**src/rtl/register_write_bank_pkg.sv**
```systemverilog
// -----------------------------------------------------------------------------
// regfile_defs
// Shared register-file definitions, used by both the write bank and the
// read-port multiplexers.
//   REG_COUNT  : number of architectural registers
//   REG_ADDR_W : width of a register index
//   ZERO_REG   : index of the hardwired-zero register
//   COUNT_MAX  : saturation value of the committed-write counter
// -----------------------------------------------------------------------------
package regfile_defs;

   localparam int          REG_COUNT  = 32;
   localparam int          REG_ADDR_W = 5;
   localparam int          ZERO_REG   = 0;
   localparam logic [15:0] COUNT_MAX  = 16'hFFFF;

   typedef logic [REG_ADDR_W-1:0] reg_addr_t;
   typedef logic [REG_COUNT-1:0]  reg_onehot_t;

endpackage : regfile_defs

```
**src/rtl/register_write_bank_write_decoder.sv**
```systemverilog
// -----------------------------------------------------------------------------
// write_decoder
// Combinational 5-bit to 32 one-hot write-enable decoder.
//   we_i   : write enable from the control unit
//   addr_i : destination register index
//   en_o   : one-hot enable, bit ZERO_REG always low
// -----------------------------------------------------------------------------
module write_decoder
   import regfile_defs::*;
(
   input  logic        we_i,
   input  reg_addr_t   addr_i,
   output reg_onehot_t en_o
);

   always_comb begin
      // NOTE: every output of a combinational block gets a default before any
      // conditional assignment; otherwise synthesis infers a latch.
      en_o = '0;
      // Each of the 32 indices gets its own compare, so the decode is complete.
      // An unknown address while we_i is low stays out of the compare entirely.
      if (we_i) begin
         for (int i = 0; i < REG_COUNT; i++) begin
            if (addr_i == REG_ADDR_W'(i)) en_o[i] = 1'b1;
         end
      end
      en_o[ZERO_REG] = 1'b0;
   end

endmodule : write_decoder

```
**src/rtl/register_write_bank.sv**
```systemverilog
// -----------------------------------------------------------------------------
// register_write_bank
// Write side of the 32-entry register file. Decodes the write address into a
// one-hot enable and stores Write_Data into the selected N-bit register.
// Register 0 is hardwired to zero. No read-during-write bypass.
//   clk            : rising-edge clock
//   reset          : asynchronous active-low reset
//   RegWrite       : write enable
//   Write_Register : destination index 0..31
//   Write_Data     : value to store (stored unmodified)
//   Reg_Q          : all registers, register k at [k*N +: N]
//   Write_Onehot   : registered copy of the enable applied on the last edge
//   Write_Count    : committed writes since reset, saturating at 16'hFFFF
// -----------------------------------------------------------------------------
module register_write_bank
   import regfile_defs::*;
#(
   parameter int          N           = 32,
   parameter logic [N-1:0] RESET_VALUE = '0
)(
   input  logic                 clk,
   input  logic                 reset,
   input  logic                 RegWrite,
   input  logic [4:0]           Write_Register,
   input  logic [N-1:0]         Write_Data,
   output logic [REG_COUNT*N-1:0] Reg_Q,
   output logic [31:0]          Write_Onehot,
   output logic [15:0]          Write_Count
);

   reg_onehot_t en;
   reg_onehot_t onehot_q;
   logic [15:0] count_q;
   logic [15:0] count_d;

   write_decoder u_write_decoder (
      .we_i   (RegWrite),
      .addr_i (Write_Register),
      .en_o   (en)
   );

   // One enabled flop per register; register 0 is a constant.
   for (genvar k = 0; k < REG_COUNT; k++) begin : g_reg
      if (k == ZERO_REG) begin : g_zero
         assign Reg_Q[k*N +: N] = '0;
      end else begin : g_flop
         logic [N-1:0] data_q;

         // NOTE: every storage register is in the reset branch; the bank is
         // built from flops, so this costs nothing and avoids X after reset.
         always_ff @(posedge clk or negedge reset) begin
            if (!reset) begin
               data_q <= RESET_VALUE;
            end else if (en[k]) begin
               // NOTE: sequential state always uses non-blocking assignment so
               // all flops sample pre-edge values regardless of block order.
               data_q <= Write_Data;
            end
         end

         assign Reg_Q[k*N +: N] = data_q;
      end
   end

   // The decoder already forces bit 0 low, so any set bit is a committed write.
   always_comb begin
      count_d = count_q;
      if ((|en) && (count_q != COUNT_MAX)) count_d = count_q + 16'd1;
   end

   always_ff @(posedge clk or negedge reset) begin
      if (!reset) begin
         onehot_q <= '0;
         count_q  <= '0;
      end else begin
         onehot_q <= en;
         count_q  <= count_d;
      end
   end

   assign Write_Onehot = onehot_q;
   assign Write_Count  = count_q;

endmodule : register_write_bank

```
**config.mk**
```make
export PLATFORM = ihp-sg13g2
export DESIGN_NAME = register_write_bank
export DESIGN_NICKNAME = d
export VERILOG_FILES = /design/src/rtl/register_write_bank_pkg.sv /design/src/rtl/register_write_bank_write_decoder.sv /design/src/rtl/register_write_bank.sv
export SDC_FILE = /design/constraint.sdc
export NUM_CORES = 2
export LEC_CHECK = 0
export BUFFER_PORTS_ARGS = -buffer_cell sg13g2_buf_2
export CAP_MARGIN = 10
export CELL_PAD_IN_SITES_DETAIL_PLACEMENT = 1
export CELL_PAD_IN_SITES_GLOBAL_PLACEMENT = 2
export CORE_ASPECT_RATIO = 1.5
export CORE_MARGIN = 20
export CORE_UTILIZATION = 43
export DETAILED_ROUTE_END_ITERATION = 12
export PLACE_DENSITY_LB_ADDON = 0.1
export SLEW_MARGIN = 15
export SYNTH_ARGS = -nofsm -noshare
export SYNTH_HDL_FRONTEND = slang
export SYNTH_SLANG_ARGS = --single-unit
```
**constraint.sdc**
```tcl
create_clock -name clk -period 3 [get_ports clk]
set_input_delay 0 -clock clk [delete_from_list [all_inputs] [get_ports clk]]
set_output_delay 0 -clock clk [all_outputs]
set_load 0.02 [all_outputs]
```
==> run_results.csv <==
group,metric,value,unit
critical_path,cp_max_fo,8,
routing,drt_iter0_drc,1199,
layout,insertedDiodeCount,0,
timing,hold_viol_final,0,
critical_path,rr_endpoint,"Write_Count[11]",
pwr,peakVddDrop,7.058,mV
floorplan,initial_core_util,43.41,%
critical_path,worstPathArrival,2.30,ns
layout,fillers,9825,
global_routing,grt-ovfl-total,0,
synth,syn_avg_cell_area,30.67,um2
hold_path,hold_start,"Write_Register[2]",
global_routing,grt_start_max_net_pins,17,
placement,gp_congestion,0.6621,
floorplan,row_count,135,
pwr,switching_share,21.55,%
global_routing,antenna_found_initial,1,
synth,synthTopCellsByCount,"dfrbpq_1, mux2_1, buf_1, buf_8, buf_16",
clock_tree,cts.sinks,1039,
pwr,p_leak,5668,nW
routing,drc,0,
clock_tree,cts_buffers,179,
routing,via_per_inst,6.470,
run,cap_violations,0,
floorplan,die_area,212400,um2
routing,routed_wl,225600,um
pwr,cellPowerDensity,463.1,nW/um2
critical_path,r2r_start,"Write_Count[1]",
floorplan,coreArea,174900,um2
timing,max_slew_margin,72.80,%
routing,drt_first_pass_iters,5,
placement,portBuffers,1078,
critical_path,cp-end-kind,"flip-flop",
timing,period_needed,2.002,ns
pwr,power.total,42.77,mW
synth,synth_cell_type_count,36,
placement,dp.final_hpwl,183100,um
synth,yosysWarnings,1,
timing,drv_fanout,1,
synth,synth_cells,2475,
clock_tree,clkTransAtPathRegs,0.02,ns
floorplan,die_y,554.6,um
global_routing,grt_pass1_wl,303200,um
synth,synth_largest_area_cell,"dfrbpq_1",
synth,synth_area_leaders,"dfrbpq_1, mux2_1, buf_16, buf_8, buf_1",
layout,drive_above_1_share,33.49,%
pwr,p_switching,9.219,mW
layout,area_growth,21.68,%
pwr,power_frac_seq,54.6,%
pwr,p_comb_share,14.7,%
floorplan,ioPinCount,1112,
clock_tree,postCtsSetupRepairBufs,0,
status,status,"complete, but fails checks",
status,violations,"fanout limit",
layout,final_nets,3972,
clock_tree,cts_buffer_depth,4,
hold_path,hp-class,"in -> reg",
floorplan,die_w,383.1,um
critical_path,crit_required,3.30,ns
critical_path,r2r_cells,4,
hold_path,whs_endpoint,"Write_Onehot[7]",
timing,slew_violations,0,
clock_tree,cts_tree,"done",
clock_tree,h-tree-depth,5,
critical_path,crit_type,"in -> reg",
pwr,intPower,33.55,mW
timing,post-route-period-util,66.73,%
global_routing,grtUsageTotal,13.38,%
layout,register_area,50900,um2
routing,wl_per_cell,57.36,um
global_routing,grt_pass1_vias,28330,
hold_path,min_path_cells,3,
synth,seq_area_frac_synth,67.05,%
synth,synth_area,75910,um2
clock_tree,clock-root-buffer,"buf_16",
routing,ant_nets,0,
clock_tree,insertion_delay,0.42,ns
synth,ys_seq_elements,1039,
routing,vias,25450,
critical_path,critPathLaunchType,"input port",
timing,fin_worst_skew,0.003888,ns
pwr,power_frac_clock,30.7,%
layout,multiInputGateArea,19200,um2
timing,fmax,499.5,MHz
synth,synth_top_cell_area_share,67.05,%
timing,setup_tns,0,ns
timing,rsz0062_at_grt,"no",
synth,ys.flop_type,"dfrbpq_1",
timing,setup_viol,0,
floorplan,nWellTaps,0,
timing,worst_slew_pin_slew,0.6821,ns
layout,final_core_utilization,52.82,%
synth,synthMostInstantiatedCell,"dfrbpq_1",
critical_path,ff2ff_setup_slack,1.69,ns
## per-layer routing
| metal | global-route usage [%] | wire [um] | vias up |
|---|---|---|---|
| Metal5 | 0 | 57 | - |
| Metal4 | 0.1327 | 1747 | 4 |
| Metal3 | 24.39 | 114200 | 214 |
| Metal2 | 29.36 | 109600 | 12970 |
| Metal1 | - | - | 12260 |
## state kept, by name (all words and copies together), names as in the netlist
signal,count
g.g_flop.data_q,992
Write_Count,16
Write_Onehot,31
## worst max-delay path, stage by stage
cell	delay (ns)
dlygate4sd3_1	0.39
buf_2	0.12
nor2_2	0.11
nand3_1	0.18
dlygate4sd3_1	0.45
nor2_2	0.32
buf_2	0.26
buf_1	0.24
mux2_1	0.21
## area by class of cell
cell class | instances | share of cell area (%)
clock buffer | 181 | 8.888
sequential | 1039 | 55.10
tie | 33 | 0.2593
timing repair buffer | 1560 | 14.85
clock inverter | 1 | 0.005893
inverter | 18 | 0.1061
multi-input combinational | 1101 | 20.79
## cells by family (layout without fill, tap and decap cells)
| kind of cell | after synthesis | count (layout) | synth area share, % |
|---|---|---|---|
| buffers and inverters | 334 | 1760 | 7.646 |
| XOR/XNOR | 5 | 5 | 0.09560 |
| flip-flops | 1039 | 1039 | 67.05 |
| other | 1 | 33 | 0.009560 |
| multiplexers | 998 | 998 | 23.87 |
| AO/OA/AOI/OAI | 12 | 12 | 0.1673 |
| AND/OR/NAND/NOR | 86 | 86 | 1.164 |
## power by group through the flow
stage	Combinational (mW)	Clock, mW	Sequential (mW)
2_1_floorplan	1.57	0	24.5
3_3_place_gp	6.23	0	23.4
3_5_place_dp	6.30	0	23.5
4_1_cts	6.33	13.1	23.4
5_1_grt	6.63	13.7	23.6
6_report	6.29	13.1	23.4
## worst max path at each step
stage / slack, ns / start / cells past startpoint / to
detailed placement: 1.15 / Write_Register[3] / 6 / g_reg[23].g_flop.data_q[20]
CTS: 1.09 / Write_Register[1] / 9 / g_reg[28].g_flop.data_q[2]
global route: 1.03 / Write_Register[1] / 9 / g_reg[28].g_flop.data_q[2]
floorplan: 1.87 / Write_Count[1] / 6 / Write_Count[13]
global placement: 1.19 / Write_Register[3] / 6 / g_reg[23].g_flop.data_q[20]
finish: 1.0 / Write_Register[0] / 9 / g_reg[28].g_flop.data_q[5]
## per-stage QoR
step | hold slack, ns | cell area (um2) | instances | worst slack, ns
after floorplan | 0.09701 | 76140 | 2507 | 1.871
after global placement | 0.2199 | 83520 | 3712 | 1.187
after detailed placement | 0.2282 | 83520 | 3712 | 1.148
after CTS | 0.01102 | 92370 | 3933 | 1.092
after global routing | 0.04176 | 92370 | 3933 | 1.028
final | 0.07437 | 92370 | 3933 | 0.9981
## timing repair
action,4_1_cts,5_1_grt
resized for setup,0,0
hold buffers,39,0
endpoints found under the hold margin,301,0
setup endpoints to repair,0,0
## cells in the final DEF (no fill, tap or decap), drive strengths merged, types with 4 or more instances in the layout
cell         count
or2             11
a21oi            5
tielo           33
buf           1702
nor2b            4
nand2            8
nand2b           8
nor3             5
dlygate4sd3     39
dfrbpq        1039
and2             4
nor2            22
nand4            9
mux2           998
nand3            6
inv             19
nor4             4
No activity file was read; power rests on OpenSTA's default activity.
